Note: the PDK is modified. The flow below ran on IHP SG13G2 with a modified .lib file, in which the cells' delays, pin capacitances and power were randomly rescaled. The results are therefore not those of the original IHP SG13G2. The other PDK files (.lef, .gds, wire RC) are unchanged.

[config.mk]
export PLATFORM = ihp-sg13g2
export DESIGN_NAME = fp_diff
export DESIGN_NICKNAME = d
export VERILOG_FILES = /design/src/rtl/fp_pkg.sv /design/src/rtl/fp_unpack.sv /design/src/rtl/fp_diff.sv
export SDC_FILE = /design/constraint.sdc
export NUM_CORES = 1
export LEC_CHECK = 0
export ABC_AREA = 1
export BUFFER_PORTS_ARGS = -buffer_cell sg13g2_buf_2
export CORE_MARGIN = 20
export CORE_UTILIZATION = 45
export CTS_CLUSTER_DIAMETER = 60
export CTS_CLUSTER_SIZE = 4
export DETAILED_ROUTE_END_ITERATION = 8
export LIB_FILES = /design/modified/sg13g2_stdcell_typ_1p20V_25C.lib
export REMOVE_ABC_BUFFERS = 1
export SYNTH_ARGS = -nofsm -noshare
export SYNTH_HDL_FRONTEND = slang
export SYNTH_HIERARCHICAL = 1
export SYNTH_SLANG_ARGS = --single-unit
[constraint.sdc]
create_clock -name clk -period 5.8 [get_ports clk]
set_input_delay 1.45 -clock clk [delete_from_list [all_inputs] [get_ports clk]]
set_output_delay 1.45 -clock clk [all_outputs]
set_load 0.05 [all_outputs]
[src/rtl/fp_pkg.sv]
// ============================================================================
// Module   : fp_pkg
// Purpose  : Shared IEEE-754 single-precision types and constants for fp_diff.
// Revision : 1.0  initial release
// ============================================================================
`default_nettype none

package fp_pkg;

  typedef struct packed {
    logic       sign;
    logic [7:0] exp;
    logic [22:0] man;
  } fp32_t;

  localparam logic [31:0] FP_QNAN    = 32'h7FC0_0000;
  localparam logic [7:0]  FP_EXP_MAX = 8'hFF;
  localparam int          FP_BIAS    = 127;
  localparam int          MAN_W      = 24;

  typedef enum logic [1:0] {
    IDLE  = 2'd0,
    ALIGN = 2'd1,
    ADD   = 2'd2,
    NORM  = 2'd3
  } state_t;

endpackage

`default_nettype wire

[src/rtl/fp_unpack.sv]
// ============================================================================
// Module   : fp_unpack
// Purpose  : Splits a single-precision word into sign, exponent and a 24-bit
//            mantissa with hidden bit; denormals are flushed to zero.
// Revision : 1.0  initial release
// ============================================================================
`default_nettype none

module fp_unpack
  import fp_pkg::*;
(
  input  logic [31:0]      op,
  output logic             sign,
  output logic [7:0]       exp,
  output logic [MAN_W-1:0] man,
  output logic             is_zero,
  output logic             is_special
);

  fp32_t w_op;

  always_comb begin
    w_op       = fp32_t'(op);
    sign       = w_op.sign;
    is_zero    = (w_op.exp == 8'd0);
    is_special = (w_op.exp == FP_EXP_MAX);
    exp        = w_op.exp;
    man        = is_zero ? '0 : {1'b1, w_op.man};
  end

endmodule

`default_nettype wire

[src/rtl/fp_diff.sv]
// ============================================================================
// Module   : fp_diff
// Purpose  : Streaming single-precision differentiator y[n] = x[n] - x[n-1],
//            align/add/normalize FSM, truncation rounding.
//            Optional macro FP_DIFF_DROP_CNT_EN adds a saturating drop counter.
// Revision : 1.0  initial release
// ============================================================================
`default_nettype none

module fp_diff
  import fp_pkg::*;
#(
  parameter logic [31:0] PREV_INIT = 32'h0000_0000
) (
  input  logic        clk,
  input  logic        rst,
  input  logic        vld,
  input  logic [31:0] value,
  output logic        rdy,
  output logic [31:0] res,
  output logic        res_vld,
  output logic        exception
`ifdef FP_DIFF_DROP_CNT_EN
  ,
  output logic [15:0] drop_cnt
`endif
);

  state_t           r_state;
  state_t           w_state_next;
  logic [31:0]      r_prev;
  logic [31:0]      r_op_a;
  logic [31:0]      r_op_b;

  logic             r_a_sign;
  logic [7:0]       r_a_exp;
  logic [MAN_W-1:0] r_a_man;
  logic             r_b_sign;
  logic [MAN_W-1:0] r_b_man;
  logic             r_special;

  logic [MAN_W:0]   r_sum;
  logic             r_sign;
  logic [7:0]       r_exp;

  logic             w_ua_sign, w_ua_zero, w_ua_special;
  logic [7:0]       w_ua_exp;
  logic [MAN_W-1:0] w_ua_man;
  logic             w_ub_sign, w_ub_zero, w_ub_special;
  logic [7:0]       w_ub_exp;
  logic [MAN_W-1:0] w_ub_man;

  fp_unpack u_unpack_a (
    .op         (r_op_a),
    .sign       (w_ua_sign),
    .exp        (w_ua_exp),
    .man        (w_ua_man),
    .is_zero    (w_ua_zero),
    .is_special (w_ua_special)
  );

  fp_unpack u_unpack_b (
    .op         (r_op_b),
    .sign       (w_ub_sign),
    .exp        (w_ub_exp),
    .man        (w_ub_man),
    .is_zero    (w_ub_zero),
    .is_special (w_ub_special)
  );

  // Alignment: A is the larger magnitude, B is shifted right by the exponent gap.
  logic             w_swap;
  logic             w_big_sign, w_small_sign, w_small_zero;
  logic [7:0]       w_big_exp, w_small_exp, w_diff;
  logic [MAN_W-1:0] w_big_man, w_small_man, w_small_shifted;

  always_comb begin
    w_swap          = {w_ub_exp, w_ub_man} > {w_ua_exp, w_ua_man};
    w_big_sign      = w_swap ? w_ub_sign : w_ua_sign;
    w_big_exp       = w_swap ? w_ub_exp  : w_ua_exp;
    w_big_man       = w_swap ? w_ub_man  : w_ua_man;
    w_small_sign    = w_swap ? w_ua_sign : w_ub_sign;
    w_small_exp     = w_swap ? w_ua_exp  : w_ub_exp;
    w_small_man     = w_swap ? w_ua_man  : w_ub_man;
    w_small_zero    = w_swap ? w_ua_zero : w_ub_zero;
    w_diff          = w_big_exp - w_small_exp;
    w_small_shifted = (w_small_zero || (w_diff > 8'd24)) ? '0 : (w_small_man >> w_diff);
  end

  logic [8:0] w_exp_inc;
  logic       w_norm_done;

  always_comb begin
    w_exp_inc   = {1'b0, r_exp} + 9'd1;
    w_norm_done = r_special || r_sum[MAN_W] || (r_sum == '0) ||
                  r_sum[MAN_W-1] || (r_exp <= 8'd1);
  end

  always_comb begin
    w_state_next = r_state;
    case (r_state)
      IDLE:    if (vld) w_state_next = ALIGN;
      ALIGN:   w_state_next = ADD;
      ADD:     w_state_next = NORM;
      NORM:    if (w_norm_done) w_state_next = IDLE;
      default: w_state_next = IDLE;
    endcase
  end

  always_ff @(posedge clk) begin
    if (rst) r_state <= IDLE;
    else     r_state <= w_state_next;
  end

  assign rdy = (r_state == IDLE);

  always_ff @(posedge clk) begin
    if (rst) begin
      r_prev    <= PREV_INIT;
      r_op_a    <= '0;
      r_op_b    <= '0;
      r_a_sign  <= 1'b0;
      r_a_exp   <= '0;
      r_a_man   <= '0;
      r_b_sign  <= 1'b0;
      r_b_man   <= '0;
      r_special <= 1'b0;
      r_sum     <= '0;
      r_sign    <= 1'b0;
      r_exp     <= '0;
      res       <= '0;
      res_vld   <= 1'b0;
      exception <= 1'b0;
    end else begin
      res_vld <= 1'b0;
      case (r_state)
        IDLE: begin
          if (vld) begin
            r_op_a <= value;
            r_op_b <= {~r_prev[31], r_prev[30:0]};
            r_prev <= value;
          end
        end
        ALIGN: begin
          r_a_sign  <= w_big_sign;
          r_a_exp   <= w_big_exp;
          r_a_man   <= w_big_man;
          r_b_sign  <= w_small_sign;
          r_b_man   <= w_small_shifted;
          r_special <= w_ua_special || w_ub_special;
        end
        ADD: begin
          r_sum  <= (r_a_sign == r_b_sign) ? ({1'b0, r_a_man} + {1'b0, r_b_man})
                                           : ({1'b0, r_a_man} - {1'b0, r_b_man});
          r_sign <= r_a_sign;
          r_exp  <= r_a_exp;
        end
        NORM: begin
          if (r_special) begin
            res       <= FP_QNAN;
            exception <= 1'b1;
            res_vld   <= 1'b1;
          end else if (r_sum[MAN_W]) begin
            res_vld <= 1'b1;
            if (w_exp_inc >= {1'b0, FP_EXP_MAX}) begin
              res       <= FP_QNAN;
              exception <= 1'b1;
            end else begin
              res       <= {r_sign, w_exp_inc[7:0], r_sum[MAN_W-1:1]};
              exception <= 1'b0;
            end
          end else if (r_sum == '0) begin
            res       <= '0;
            exception <= 1'b0;
            res_vld   <= 1'b1;
          end else if (r_sum[MAN_W-1]) begin
            res       <= {r_sign, r_exp, r_sum[MAN_W-2:0]};
            exception <= 1'b0;
            res_vld   <= 1'b1;
          end else if (r_exp > 8'd1) begin
            // One left-normalize step per cycle until the hidden bit lands.
            r_sum <= {r_sum[MAN_W-1:0], 1'b0};
            r_exp <= r_exp - 8'd1;
          end else begin
            res       <= '0;
            exception <= 1'b0;
            res_vld   <= 1'b1;
          end
        end
        default: ;
      endcase
    end
  end

`ifdef FP_DIFF_DROP_CNT_EN
  always_ff @(posedge clk) begin
    if (rst)                                        drop_cnt <= '0;
    else if (vld && !rdy && (drop_cnt != 16'hFFFF)) drop_cnt <= drop_cnt + 16'd1;
  end
`endif

endmodule

`default_nettype wire
[ihp-sg13g2_excerpts/config.mk]
# Some lines of ihp-sg13g2/config.mk
# A value set with ?= is a default, which the design's own settings replace.
export DONT_USE_CELLS += \
sg13g2_lgcp_1 \
sg13g2_sighold \
sg13g2_slgcp_1 \
sg13g2_dfrbp_2
export IO_PLACER_V ?= Metal2
export IO_PLACER_H ?= Metal3
export CORE_MARGIN ?= 17.5
export PLACE_DENSITY ?= 0.65
export MIN_ROUTING_LAYER    ?= Metal2
export MAX_ROUTING_LAYER    ?= Metal5
[ihp-sg13g2_excerpts/tech.lef]
# Some lines of ihp-sg13g2/lef/sg13g2_tech.lef
LAYER Metal1
  TYPE ROUTING ;
  DIRECTION HORIZONTAL ;
  PITCH 0.42 ;
  WIDTH 0.16 ;
END Metal1
LAYER Metal2
  TYPE ROUTING ;
  DIRECTION VERTICAL ;
  PITCH 0.48 ;
  WIDTH 0.20 ;
END Metal2
LAYER Metal3
  TYPE ROUTING ;
  DIRECTION HORIZONTAL ;
  PITCH 0.42 ;
  WIDTH 0.20 ;
END Metal3
LAYER Metal4
  TYPE ROUTING ;
  DIRECTION VERTICAL ;
  PITCH 0.48 ;
  WIDTH 0.20 ;
END Metal4
LAYER Metal5
  TYPE ROUTING ;
  DIRECTION HORIZONTAL ;
  PITCH 0.42 ;
  WIDTH 0.20 ;
END Metal5
# Some lines of ihp-sg13g2/lef/sg13g2_stdcell.lef
SITE CoreSite
  CLASS CORE ;
  SIZE 0.48 BY 3.78 ;
END CoreSite
[ihp-sg13g2_excerpts/setRC.tcl]
# Some lines of ihp-sg13g2/setRC.tcl
# kohm/um and pF/um, for estimates until the routed wires are extracted.
set_layer_rc -layer Metal2 -resistance 2.53519E-03 -capacitance 1.69121E-04
set_layer_rc -layer Metal3 -resistance 1.54329E-03 -capacitance 1.82832E-04
set_layer_rc -layer Metal4 -resistance 6.31424E-04 -capacitance 1.66454E-04
set_layer_rc -layer Metal5 -resistance 6.84051E-04 -capacitance 8.57431E-05
set_wire_rc -signal -resistance 2.07259E-03 -capacitance 1.73072E-04
set_wire_rc -clock -resistance 2.48603E-03 -capacitance 1.44812E-04
[ihp-sg13g2_excerpts/modified/cells.lib]
/* Modified .lib (not the original IHP SG13G2 values) */
/* An excerpt, not the whole library; the values are the modified ones that the flow read. It holds,
   for a selection of cell families, the type with the most instances after synthesis. It also
   covers part of the worst setup path after layout. Delay tables are given for some arcs of that
   path, cut to the rows and columns near its slews and loads. Further tables are examples, with
   their first few index points only. Other cells, attributes and tables are omitted. */
/* /design/modified/sg13g2_stdcell_typ_1p20V_25C.lib (modified) */
library (sg13g2_stdcell_typ_1p20V_25C) {
  delay_model : table_lookup;
  capacitive_load_unit (1,pf);
  leakage_power_unit : "1pW";
  time_unit : "1ns";
  voltage_unit : "1V";
  input_threshold_pct_fall : 50;
  input_threshold_pct_rise : 50;
  nom_voltage : 1.2;
  output_threshold_pct_fall : 50;
  output_threshold_pct_rise : 50;
  slew_lower_threshold_pct_fall : 20;
  slew_lower_threshold_pct_rise : 20;
  slew_upper_threshold_pct_fall : 80;
  slew_upper_threshold_pct_rise : 80;
  power_lut_template (POWER_7x7ds1) {
    variable_1 : input_transition_time;
    variable_2 : total_output_net_capacitance;
  }
  lu_table_template (TIMING_DELAY_7x7ds1) {
    variable_1 : input_net_transition;
    variable_2 : total_output_net_capacitance;
  }
  power_lut_template (passive_POWER_7x1ds1) {
    variable_1 : input_transition_time;
  }
  cell (sg13g2_a21oi_1) {
    area : 9.072;
    cell_leakage_power : 69.831;
    pin (Y) {
      direction : "output";
      function : "!((A1*A2)+B1)";
      timing () {
        related_pin : "A1";
        timing_sense : negative_unate;
        timing_type : combinational;
        cell_rise (TIMING_DELAY_7x7ds1) {
          index_1 ("0.0186, 0.0966");
          index_2 ("0.001, 0.0234, 0.039");
          values ( \
            "0.0492557, 0.187638, 0.282173", \
            "0.0762802, 0.22172, 0.3167" \
          );
        }
      }
      internal_power () {
        related_pin : "B1";
        rise_power (POWER_7x7ds1) {
          index_1 ("0.0186, 0.0966");
          index_2 ("0.001, 0.0234, 0.039");
          values ( \
            "0.0019843, 0.00238021, 0.00234369", \
            "0.00193171, 0.00216001, 0.00220251" \
          );
        }
      }
    }
    pin (A1) {
      direction : "input";
      capacitance : 0.00319476;
      rise_capacitance : 0.00316508;
      fall_capacitance : 0.00322444;
    }
    pin (A2) {
      direction : "input";
      capacitance : 0.00323246;
      rise_capacitance : 0.00328157;
      fall_capacitance : 0.00318335;
    }
    pin (B1) {
      direction : "input";
      capacitance : 0.00305099;
      rise_capacitance : 0.00312573;
      fall_capacitance : 0.00297626;
    }
  }
  cell (sg13g2_and2_1) {
    area : 9.072;
    cell_leakage_power : 68.805;
    pin (X) {
      direction : "output";
      function : "(A*B)";
    }
    pin (A) {
      direction : "input";
      capacitance : 0.00239001;
      rise_capacitance : 0.00239171;
      fall_capacitance : 0.0023883;
    }
    pin (B) {
      direction : "input";
      capacitance : 0.00238395;
      rise_capacitance : 0.00243413;
      fall_capacitance : 0.00233378;
    }
  }
  cell (sg13g2_and3_1) {
    area : 12.7008;
    pin (X) {
      direction : "output";
      function : "(A*B*C)";
      timing () {
        related_pin : "C";
        timing_sense : positive_unate;
        timing_type : combinational;
        cell_rise (TIMING_DELAY_7x7ds1) {
          index_1 ("0.0186, 0.0966, 0.174");
          index_2 ("0.001, 0.0234, 0.039");
          values ( \
            "0.0803135, 0.139093, 0.173495", \
            "0.10296, 0.162249, 0.196575", \
            "0.119168, 0.179593, 0.214116" \
          );
        }
      }
    }
    pin (A) {
      direction : "input";
      capacitance : 0.00238358;
      rise_capacitance : 0.00237688;
      fall_capacitance : 0.00239026;
    }
    pin (B) {
      direction : "input";
      capacitance : 0.00236355;
      rise_capacitance : 0.00240314;
      fall_capacitance : 0.00232395;
    }
    pin (C) {
      direction : "input";
      capacitance : 0.00237113;
      rise_capacitance : 0.00242201;
      fall_capacitance : 0.00232025;
    }
  }
  cell (sg13g2_buf_1) {
    area : 7.2576;
    cell_leakage_power : 78.3251;
    pin (X) {
      direction : "output";
      function : "A";
      timing () {
        related_pin : "A";
        timing_sense : positive_unate;
        timing_type : combinational;
        cell_fall (TIMING_DELAY_7x7ds1) {
          index_1 ("0.0186, 0.0966");
          index_2 ("0.001, 0.0234, 0.039");
          values ( \
            "0.0495364, 0.101418, 0.134208", \
            "0.0803524, 0.133608, 0.16646" \
          );
        }
      }
    }
    pin (A) {
      direction : "input";
      capacitance : 0.00190125;
      rise_capacitance : 0.00192589;
      fall_capacitance : 0.0018766;
    }
  }
  cell (sg13g2_dfrbpq_1) {
    area : 48.9888;
    cell_leakage_power : 260.363;
    pin (Q) {
      direction : "output";
      function : "IQ";
      timing () {
        related_pin : "CLK";
        timing_sense : non_unate;
        timing_type : rising_edge;
        cell_fall (TIMING_DELAY_7x7ds1) {
          index_1 ("0.0186, 0.0966");
          index_2 ("0.0234, 0.039, 0.0648");
          values ( \
            "0.167294, 0.194985, 0.240687", \
            "0.197482, 0.225282, 0.270961" \
          );
        }
      }
    }
    pin (CLK) {
      direction : "input";
      capacitance : 0.00279738;
      rise_capacitance : 0.00299904;
      fall_capacitance : 0.0025621;
      internal_power () {
        rise_power (passive_POWER_7x1ds1) {
          index_1 ("0.0186, 0.0966, 0.174");
          values ( \
            "0.00607574, 0.00586328, 0.00587779" \
          );
        }
      }
    }
    pin (D) {
      direction : "input";
      capacitance : 0.00143382;
      rise_capacitance : 0.00142363;
      fall_capacitance : 0.00144402;
    }
    pin (RESET_B) {
      direction : "input";
      capacitance : 0.00513753;
      rise_capacitance : 0.00514756;
      fall_capacitance : 0.00512916;
    }
    ff (IQ,IQN) {
      clear : "RESET_B'";
      clocked_on : "CLK";
      next_state : "D";
    }
  }
  cell (sg13g2_inv_1) {
    area : 5.4432;
    cell_leakage_power : 33.3917;
    pin (Y) {
      direction : "output";
      function : "!(A)";
    }
    pin (A) {
      direction : "input";
      capacitance : 0.00346961;
      rise_capacitance : 0.00353223;
      fall_capacitance : 0.00340701;
    }
  }
  cell (sg13g2_inv_4) {
    area : 10.8864;
    pin (Y) {
      direction : "output";
      function : "!(A)";
      timing () {
        related_pin : "A";
        timing_sense : negative_unate;
        timing_type : combinational;
        cell_fall (TIMING_DELAY_7x7ds1) {
          index_1 ("0.0186, 0.0966, 0.174");
          index_2 ("0.001, 0.0936");
          values ( \
            "0.0138249, 0.0612972", \
            "0.0271833, 0.100025", \
            "0.0339438, 0.128883" \
          );
        }
      }
    }
    pin (A) {
      direction : "input";
      capacitance : 0.0135775;
      rise_capacitance : 0.013821;
      fall_capacitance : 0.013334;
    }
  }
  cell (sg13g2_mux2_1) {
    area : 18.144;
    cell_leakage_power : 125.633;
    pin (X) {
      direction : "output";
      function : "(!S*A0)+(S*A1)";
      timing () {
        related_pin : "A0";
        timing_sense : positive_unate;
        timing_type : combinational;
        cell_rise (TIMING_DELAY_7x7ds1) {
          index_1 ("0.0186, 0.0966, 0.174");
          index_2 ("0.001, 0.0234");
          values ( \
            "0.0614324, 0.116346", \
            "0.0890472, 0.144219", \
            "0.107839, 0.163705" \
          );
        }
      }
    }
    pin (A0) {
      direction : "input";
      capacitance : 0.00330885;
      rise_capacitance : 0.00335938;
      fall_capacitance : 0.00325832;
    }
    pin (A1) {
      direction : "input";
      capacitance : 0.00343269;
      rise_capacitance : 0.00348301;
      fall_capacitance : 0.00338236;
    }
    pin (S) {
      direction : "input";
      capacitance : 0.00600987;
      rise_capacitance : 0.00606494;
      fall_capacitance : 0.0059548;
    }
  }
  cell (sg13g2_nand2_1) {
    area : 7.2576;
    cell_leakage_power : 72.3086;
    pin (Y) {
      direction : "output";
      function : "!(A*B)";
      timing () {
        related_pin : "B";
        timing_sense : negative_unate;
        timing_type : combinational;
        cell_fall (TIMING_DELAY_7x7ds1) {
          index_1 ("0.0186, 0.0966");
          index_2 ("0.001, 0.0234");
          values ( \
            "0.0431249, 0.157655", \
            "0.0734241, 0.203024" \
          );
        }
      }
    }
    pin (A) {
      direction : "input";
      capacitance : 0.0032611;
      rise_capacitance : 0.00330823;
      fall_capacitance : 0.00321397;
    }
    pin (B) {
      direction : "input";
      capacitance : 0.00336528;
      rise_capacitance : 0.00349851;
      fall_capacitance : 0.00323203;
    }
  }
  cell (sg13g2_nor2_1) {
    area : 7.2576;
    cell_leakage_power : 72.9727;
    pin (Y) {
      direction : "output";
      function : "!(A+B)";
      internal_power () {
        related_pin : "B";
        rise_power (POWER_7x7ds1) {
          index_1 ("0.0186, 0.0966");
          index_2 ("0.001, 0.0234");
          values ( \
            "0.00107351, 0.00127431", \
            "0.00103342, 0.00115258" \
          );
        }
      }
    }
    pin (A) {
      direction : "input";
      capacitance : 0.00264539;
      rise_capacitance : 0.0026206;
      fall_capacitance : 0.00267019;
    }
    pin (B) {
      direction : "input";
      capacitance : 0.00253958;
      rise_capacitance : 0.00260371;
      fall_capacitance : 0.00247545;
    }
  }
  cell (sg13g2_nor2_2) {
    area : 10.8864;
    pin (Y) {
      direction : "output";
      function : "!(A+B)";
      timing () {
        related_pin : "B";
        timing_sense : negative_unate;
        timing_type : combinational;
        cell_rise (TIMING_DELAY_7x7ds1) {
          index_1 ("0.0186, 0.0966, 0.174");
          index_2 ("0.001, 0.0234, 0.039, 0.0648, 0.108");
          values ( \
            "0.0245381, 0.0784606, 0.11453, 0.173611, 0.272221", \
            "0.0407521, 0.105261, 0.142141, 0.201636, 0.300525", \
            "0.0490953, 0.127674, 0.167816, 0.228949, 0.328138" \
          );
        }
      }
    }
    pin (A) {
      direction : "input";
      capacitance : 0.00504889;
      rise_capacitance : 0.00500911;
      fall_capacitance : 0.00508866;
    }
    pin (B) {
      direction : "input";
      capacitance : 0.00487576;
      rise_capacitance : 0.00500347;
      fall_capacitance : 0.00474803;
    }
  }
  cell (sg13g2_o21ai_1) {
    area : 9.072;
    cell_leakage_power : 86.1152;
    pin (Y) {
      direction : "output";
      function : "!((A1+A2)*B1)";
      timing () {
        related_pin : "A1";
        timing_sense : negative_unate;
        timing_type : combinational;
        cell_rise (TIMING_DELAY_7x7ds1) {
          index_1 ("0.0186, 0.0966, 0.174");
          index_2 ("0.001, 0.0234");
          values ( \
            "0.0621626, 0.207973", \
            "0.0886739, 0.23811", \
            "0.105912, 0.263901" \
          );
        }
      }
    }
    pin (A1) {
      direction : "input";
      capacitance : 0.00380985;
      rise_capacitance : 0.00391452;
      fall_capacitance : 0.00370518;
    }
    pin (A2) {
      direction : "input";
      capacitance : 0.00377488;
      rise_capacitance : 0.00398612;
      fall_capacitance : 0.00356364;
    }
    pin (B1) {
      direction : "input";
      capacitance : 0.00362688;
      rise_capacitance : 0.00372857;
      fall_capacitance : 0.00352519;
    }
  }
  cell (sg13g2_or4_1) {
    area : 14.5152;
    cell_leakage_power : 64.5367;
    pin (X) {
      direction : "output";
      function : "(A+B+C+D)";
      timing () {
        related_pin : "A";
        timing_sense : positive_unate;
        timing_type : combinational;
        cell_rise (TIMING_DELAY_7x7ds1) {
          index_1 ("0.0186, 0.0966, 0.174");
          index_2 ("0.001, 0.0234, 0.039");
          values ( \
            "0.055391, 0.112497, 0.148728", \
            "0.0907166, 0.147697, 0.183941", \
            "0.115127, 0.17312, 0.209232" \
          );
        }
      }
    }
    pin (A) {
      direction : "input";
      capacitance : 0.002769;
      rise_capacitance : 0.00278309;
      fall_capacitance : 0.00275491;
    }
    pin (B) {
      direction : "input";
      capacitance : 0.00267195;
      rise_capacitance : 0.00270951;
      fall_capacitance : 0.0026344;
    }
    pin (C) {
      direction : "input";
      capacitance : 0.0026369;
      rise_capacitance : 0.00269145;
      fall_capacitance : 0.00258236;
    }
    pin (D) {
      direction : "input";
      capacitance : 0.00254905;
      rise_capacitance : 0.00266063;
      fall_capacitance : 0.00243747;
    }
  }
  cell (sg13g2_tiehi) {
    area : 7.2576;
    cell_leakage_power : 40.6463;
    pin (L_HI) {
      direction : "output";
      function : "1";
    }
  }
  cell (sg13g2_xnor2_1) {
    area : 14.5152;
    cell_leakage_power : 142.18;
    pin (Y) {
      direction : "output";
      function : "!(A^B)";
      timing () {
        related_pin : "A";
        timing_sense : non_unate;
        timing_type : combinational;
        cell_rise (TIMING_DELAY_7x7ds1) {
          index_1 ("0.0186, 0.0966");
          index_2 ("0.001, 0.0234, 0.039");
          values ( \
            "0.0625555, 0.214377, 0.317799", \
            "0.0942285, 0.25137, 0.355211" \
          );
        }
      }
    }
    pin (A) {
      direction : "input";
      capacitance : 0.00483474;
      rise_capacitance : 0.00486328;
      fall_capacitance : 0.0048062;
    }
    pin (B) {
      direction : "input";
      capacitance : 0.00437595;
      rise_capacitance : 0.00439426;
      fall_capacitance : 0.00435763;
    }
  }
}
Results with the modified .lib:
# == Yosys cells after proc, flatten, opt, wreduce, memory -nomap -nowiden ==
# Cells that the tools add are included.
# word_totals
word_cells,105
register_bits,193
output_inout_bits,35
# classes
n_mux,43
n_reduce_logical,18
addsub,5
order_cmp,5
n_bitwise,2
n_eq_ne,14
shifts,1
# ops
op,n
$mux W24,8
$mux W32,6
$mux W25,3
$mux W8,7
$pmux W25 S2,1
$gt A32 B32 Y1,1
$add A24 B24 Y25,1
$logic_not A25 Y1,1
$sub A24 B24 Y25,1
$shr A24 B8 Y24,1
$eq A8 B8 Y1 const B,2
$logic_not A8 Y1,2
$pmux W8 S2,1
$mux W1,14
$ne A2 B2 Y1 const B,7
$add A8 B1 Y9 const B,1
$ge A9 B8 Y1 const B,1
$gt A8 B1 Y1 const B,1
$gt A8 B5 Y1 const B,1
$le A8 B1 Y1 const B,1
$pmux W2 S4,1
$reduce_and A2 Y1,4
$sub A8 B1 Y8 const B,1
$sub A8 B8 Y8,1
other kinds (12),20

# == Longest topological paths before layout ==
# depth
ltp_word,8
ltp_mapped,52

# == Modules after synthesis ==
# The synthesis kept the hierarchy.
# modules_own_cells
module,cells_per_inst,instances,area_each_um2
fp_diff,2112,1,25905.1
fp_unpack,49,2,488.1

# == Worst setup path before layout ==
# No wires, ideal clock.
# synth_path
path_type,flip-flop to flip-flop
start,register r_op_a[27]
end,register r_b_man[7]
n_path_buf,5
arrival_ps,2295
path_stages_with_launch,49
setup_ps,93
setup_slack_ps,3412
path_cell_list,dfrbpq_1 > nor2_2 > nand2_2 > nor2_2 > buf_8 > nor2b_1 > buf_4 > inv_1 > nor2_1 > nor2_1 > inv_1 > nor3_2 > nand2_1 > nor2_1 > nor2_1 > nor2b_1 > nor2b_1 > nor2b_1 > [... 13 more ...] > nor2b_2 > nor2b_2 > nor2b_1 > inv_1 > nor2_2 > buf_8 > nor2_2 > inv_4 > nor2_2 > inv_2 > nor2_2 > inv_4 > nor3_2 > nor2_1 > nor2_2 > nor2b_1 > nor2b_1 > nor2b_2
# synth_via
elab_chain_len,8
# synth_lines
item,line_no,rtl
"start, declared",fp_diff.sv:32,logic [31:0] r_op_a;
"start signal, assigned",fp_diff.sv:139,r_op_a <= value;
$logic_not A8 Y1 (*),fp_unpack.sv:25,is_zero = (w_op.exp == 8'd0);
$mux W24 (*),fp_unpack.sv:28,"man = is_zero ? '0 : {1'b1, w_op.man};"
net w_ua_man[5],fp_diff.sv:48,logic [MAN_W-1:0] w_ua_man;
$gt A32 B32 Y1,fp_diff.sv:78,"w_swap = {w_ub_exp, w_ub_man} > {w_ua_exp, w_ua_man};"
"$mux W8, on equally long branches","fp_diff.sv:80, fp_diff.sv:83",
$sub A8 B8 Y8,fp_diff.sv:86,w_diff = w_big_exp - w_small_exp;
$gt A8 B5 Y1,fp_diff.sv:87,w_small_shifted = (w_small_zero || (w_diff > 8'd24)) ? '0 : (w_small_man >> w_diff);
$logic_or A1 B1 Y1,fp_diff.sv:87,
$mux W24 (*),fp_diff.sv:87,
"end signal, assigned",fp_diff.sv:149,r_b_man <= w_small_shifted;
"end, declared",fp_diff.sv:39,logic [MAN_W-1:0] r_b_man;
# Mark *: on every way through the listed nets, which the timed path passes. The rest lies on a longest branch.
# A chain may end at the register's enable or synchronous reset.

# == Worst setup path after layout ==
# layout_path
start,register r_op_b[28]
end,register r_b_man[8]
# layout_via
elab_chain_len,8
# layout_lines
item,line_no,rtl
"start, declared",fp_diff.sv:33,logic [31:0] r_op_b;
"start signal, assigned",fp_diff.sv:140,"r_op_b <= {~r_prev[31], r_prev[30:0]};"
$logic_not A8 Y1 (*),fp_unpack.sv:25,
net w_ub_zero,fp_diff.sv:49,"logic w_ub_sign, w_ub_zero, w_ub_special;"
$mux W24 (*),fp_unpack.sv:28,
net w_ub_man[18],fp_diff.sv:51,logic [MAN_W-1:0] w_ub_man;
$gt A32 B32 Y1,fp_diff.sv:78,
"$mux W8, on equally long branches","fp_diff.sv:80, fp_diff.sv:83",
$sub A8 B8 Y8,fp_diff.sv:86,
$gt A8 B5 Y1,fp_diff.sv:87,
$logic_or A1 B1 Y1,fp_diff.sv:87,
$mux W24 (*),fp_diff.sv:87,
# Marks and branches as above.

# == Cells and area after synthesis, for the excerpt's cell types ==
# synth_cells_by_type
lib_cell,n,area_um2
nor2_1,736,5341.6
inv_1,207,1126.7
dfrbpq_1,193,9454.8
a21oi_1,155,1406.2
buf_1,136,987.0
nor2_2,47,511.7
and2_1,44,399.2
xnor2_1,26,377.4
nand2_1,14,101.6
mux2_1,4,72.6
and3_1,3,38.1
inv_4,2,21.8
o21ai_1,2,18.1
or4_1,1,14.5
tiehi,1,7.3
types not in the excerpt (21),639,7002.7
total,2210,26881.2

# == Worst setup path after layout, arc by arc ==
# With extracted wires. A load is pins plus wire; the timer also models wire resistance, so a delay can differ from the table's value at that load.
# layout_path_start
path_type,flip-flop to flip-flop
launch_clock_arrival_ns,0.3313
# layout_path_arcs
lib_cell,arc,edges,wire_delay_in_ns,input_slew_ns,output_load_pF,cell_delay_ns,out_arrival_ns
dfrbpq_1,CLK to Q,rise to fall,0.0000,0.0333,0.0303,0.1850,0.5163
nor2_2,B to Y,fall to rise,0.0003,0.0786,0.0046,0.0470,0.5636
nand2_1,B to Y,rise to fall,0.0000,0.0374,0.0104,0.1000,0.6637
nor2_2,B to Y,fall to rise,0.0002,0.0871,0.0537,0.1711,0.8349
buf_1,A to X,rise to rise,0.0029,0.1852,0.0532,0.2401,1.0780
nor2b_2,A to Y,rise to fall,0.0015,0.2083,0.0120,0.0634,1.1428
inv_1,A to Y,fall to rise,0.0001,0.0446,0.0081,0.0423,1.1851
nor2_1,B to Y,rise to fall,0.0001,0.0374,0.0041,0.0276,1.2128
nor2_1,B to Y,fall to rise,0.0000,0.0271,0.0086,0.0655,1.2784
nand2_1,B to Y,rise to fall,0.0001,0.0683,0.0095,0.1096,1.3882
nor4_1,C to Y,fall to rise,0.0001,0.0834,0.0035,0.1166,1.5049
and3_1,C to X,rise to rise,0.0000,0.0976,0.0089,0.1239,1.6288
[... 12 more ...],-,-,-,-,-,-,-
nor2b_2,A to Y,fall to rise,0.0001,0.0245,0.0036,0.0316,2.6061
nor2b_1,A to Y,rise to fall,0.0000,0.0267,0.0246,0.0640,2.6701
nor2_2,A to Y,fall to rise,0.0001,0.0687,0.0217,0.0951,2.7653
inv_4,A to Y,rise to fall,0.0001,0.0840,0.0172,0.0370,2.8024
buf_1,A to X,fall to fall,0.0001,0.0247,0.0340,0.1258,2.9283
nor2_2,A to Y,fall to rise,0.0008,0.1042,0.0091,0.0719,3.0010
inv_2,A to Y,rise to fall,0.0001,0.0490,0.0154,0.0377,3.0387
nor2_1,B to Y,fall to rise,0.0001,0.0286,0.0338,0.1834,3.2222
inv_2,A to Y,rise to fall,0.0002,0.2271,0.0368,0.1198,3.3422
nor3_1,A to Y,fall to rise,0.0002,0.0971,0.0060,0.1165,3.4590
nor2_1,B to Y,rise to fall,0.0001,0.0895,0.0029,0.0376,3.4967
nor2_1,B to Y,fall to rise,0.0000,0.0238,0.0042,0.0440,3.5408
# layout_capture
arrival_ns,3.5408
required_time_ns,6.0313
setup_slack_ns,2.4905

Results with the modified .lib:
==> impl_metrics.ini <==
[cells_and_area]
multiInputGateArea_mm2 = 0.0141
n_antenna_cell = 0
drive_gt1_share_pct = 10.5
nFillCells = 3597
final-seq-area_mm2 = 0.00945
fin_nets = 2521
area_growth_pct = 9.83
instances_no_fill = 2485

[sta]
hold_violations = 0
drv_fanout = 1
worstMarginPinSlew_ns = 0.377
worst_slew_margin_rel_pct = 85.0
fin_skew_ns = 0.0113
grt_setup_unrepaired = no
setup_violations = 0
hold_ws_ns = 0.233
min_period_ns = 3.31
fin_crit_sh_pct = 57.1
fin_setup_tns_ns = 0
drv_slew = 0
clock.fmax_mhz = 302

[synthesis]
synthFlopType = dfrbpq_1
synth_area_mm2 = 0.0269
synth_top_area_share_pct = 35.2
seq_area_frac_synth_pct = 35.2
yosys.area.top_type = dfrbpq_1
synthTopCellsByCount = 736 x nor2_1, 276 x nor3_1, 207 x inv_1
synthTopCellsByArea = dfrbpq_1 35%, nor2_1 20%, nor3_1 9.3%
yosysWarnings = 5
synth.ff_latch_count = 193
synth_cell_types = 36
synth_most_common_cell = nor2_1
syn_avg_cell_area_um2 = 12.2
syn_inst = 2210

[clock_network]
ctsHtreeMaxLevel = 5
clock_latency_ns = 0.33
cts_buffers = 49
clk_path_buf_depth = 3
hold_buffers = 0
root_buffer = buf_8
cts_resized = 0
cts.clk_slew.worst_paths_ns = 0.03
cts_tree = built
clkSinkCount = 193
post-cts-setup-buffers = 0

[detailed_routing]
via_count = 13820
vias_per_cell = 5.56
dr.max_layer_used = Metal5
wirelength_um = 51700
wl_per_cell_um = 20.8
route.metal4.wl_um = 1840
ant_nets = 0
wl_metal3_um = 22700
drtIter0Drc = 516
drc = 0
wirelength_metal2_um = 27100
firstDrtPassIters = 5

[floorplanning]
design.core.area_mm2 = 0.0581
pin_count = 70
rows = 63
die_y_um = 284
num_tap_cells = 0
start_util_pct = 46.3
chipWidth_um = 284
dieArea_mm2 = 0.0809

[setup_path]
slowest_delay_ns = 0.24
required_ns = 6.03
critical_path_arrival_ns = 3.54
path_class = register to register
crit_slowest_cell = buf_1
start_kind = register
cp-end-kind = register
crit_fanout = 8
cpMostUsedCell = nor2b_2

[place]
dp_hpwl_um = 42000
gp_congestion = 0.485
place_inst = 2435
portBuffers = 69

[status]
failed_checks = fanout limit
status = finished with violations

[pwr]
finalPower_mw = 3.23
vdd_drop_max_mv = 1.76
p_leak_nw = 1310
power_density_mw_per_mm2 = 109

[global_routing]
grt_overflow = 0
grt_pass1_vias = 13723
grt_pass1_wl_um = 82500
antenna_found_initial = 0
grt_max_degree = 17
track_usage_pct = 8.31

[min_path]
min_path_type = register to register

[run]
maxCapViolCount = 0
## stage by stage
step                      worst slack [ns]  util (%)  cell area, µm²
after CTS                             2.53      50.8           29500
final                                 2.49      50.8           29500
after floorplan                       2.21         -           26200
after global placement                2.64      48.2           28000
after global routing                  2.10      50.8           29500
after detailed placement              2.54      48.2           28000
## critical path: cells and delay by family, from the launching register on
kind                   cells  cell delay (ns)
AO/OA/AOI/OAI              1             0.11
buffers and inverters      8             0.86
flip-flops                 1             0.18
AND/OR/NAND/NOR           26             2.07
## sequential cells by signal (all words and copies together) (netlist names)
name       flops
r_op_a        32
r_op_b        32
res           32
r_sum         25
r_a_man       24
r_b_man       24
r_a_exp        8
r_exp          8
r_state        2
exception      1
r_a_sign       1
r_b_sign       1
r_sign         1
r_special      1
res_vld        1
## path summary, 6_finish.rpt
check,slack (ns),to,cells after the start,startpoint
setup / recovery,2.49,r_b_man[8],35,r_op_b[28]
setup reg to reg,2.49,r_b_man[8],35,r_op_b[28]
hold reg to reg,0.23,r_op_b[5],2,r_op_a[5]
hold / removal,0.23,r_op_b[5],2,r_op_a[5]
## final cells by class
cell class / count / area share [%]
Sequential cell: 193 / 32.0
Clock buffer: 50 / 5.14
Timing Repair Buffer: 230 / 6.08
Tie cell: 193 / 4.74
Inverter: 225 / 4.32
Multi-Input combinational cell: 1594 / 47.7
## placed cells by master (no fill, tap or decap), drive strengths merged, types with 24 or more instances in the layout
| cell type | instances |
|---|---|
| a21oi | 157 |
| a22oi | 24 |
| and2 | 44 |
| buf | 280 |
| dfrbpq | 193 |
| inv | 225 |
| nor2 | 783 |
| nor2b | 146 |
| nor3 | 301 |
| nor4 | 27 |
| tiehi | 193 |
| xnor2 | 26 |
## kinds of logic (layout without fill, tap and decap cells)
family,Yosys count,after routing,share of synthesized area [%]
buffers and inverters,422,505,12.4
XOR/XNOR,29,29,1.57
multiplexers,4,4,0.270
AO/OA/AOI/OAI,229,229,8.70
flip-flops,193,193,35.2
AND/OR/NAND/NOR,1332,1332,41.8
other,1,193,0.0270
## where the power goes
group	internal [mW]	switching, mW
clock	0.552	0.408
sequential	1.07	0.0572
combinational	0.279	0.858
## routing by layer
layer,global-route usage [%],vias up
Metal5,0,-
Metal4,0.277,4
Metal3,13.3,295
Metal2,20.4,6033
Metal1,-,7488
Power figures use the tool's default switching activity.
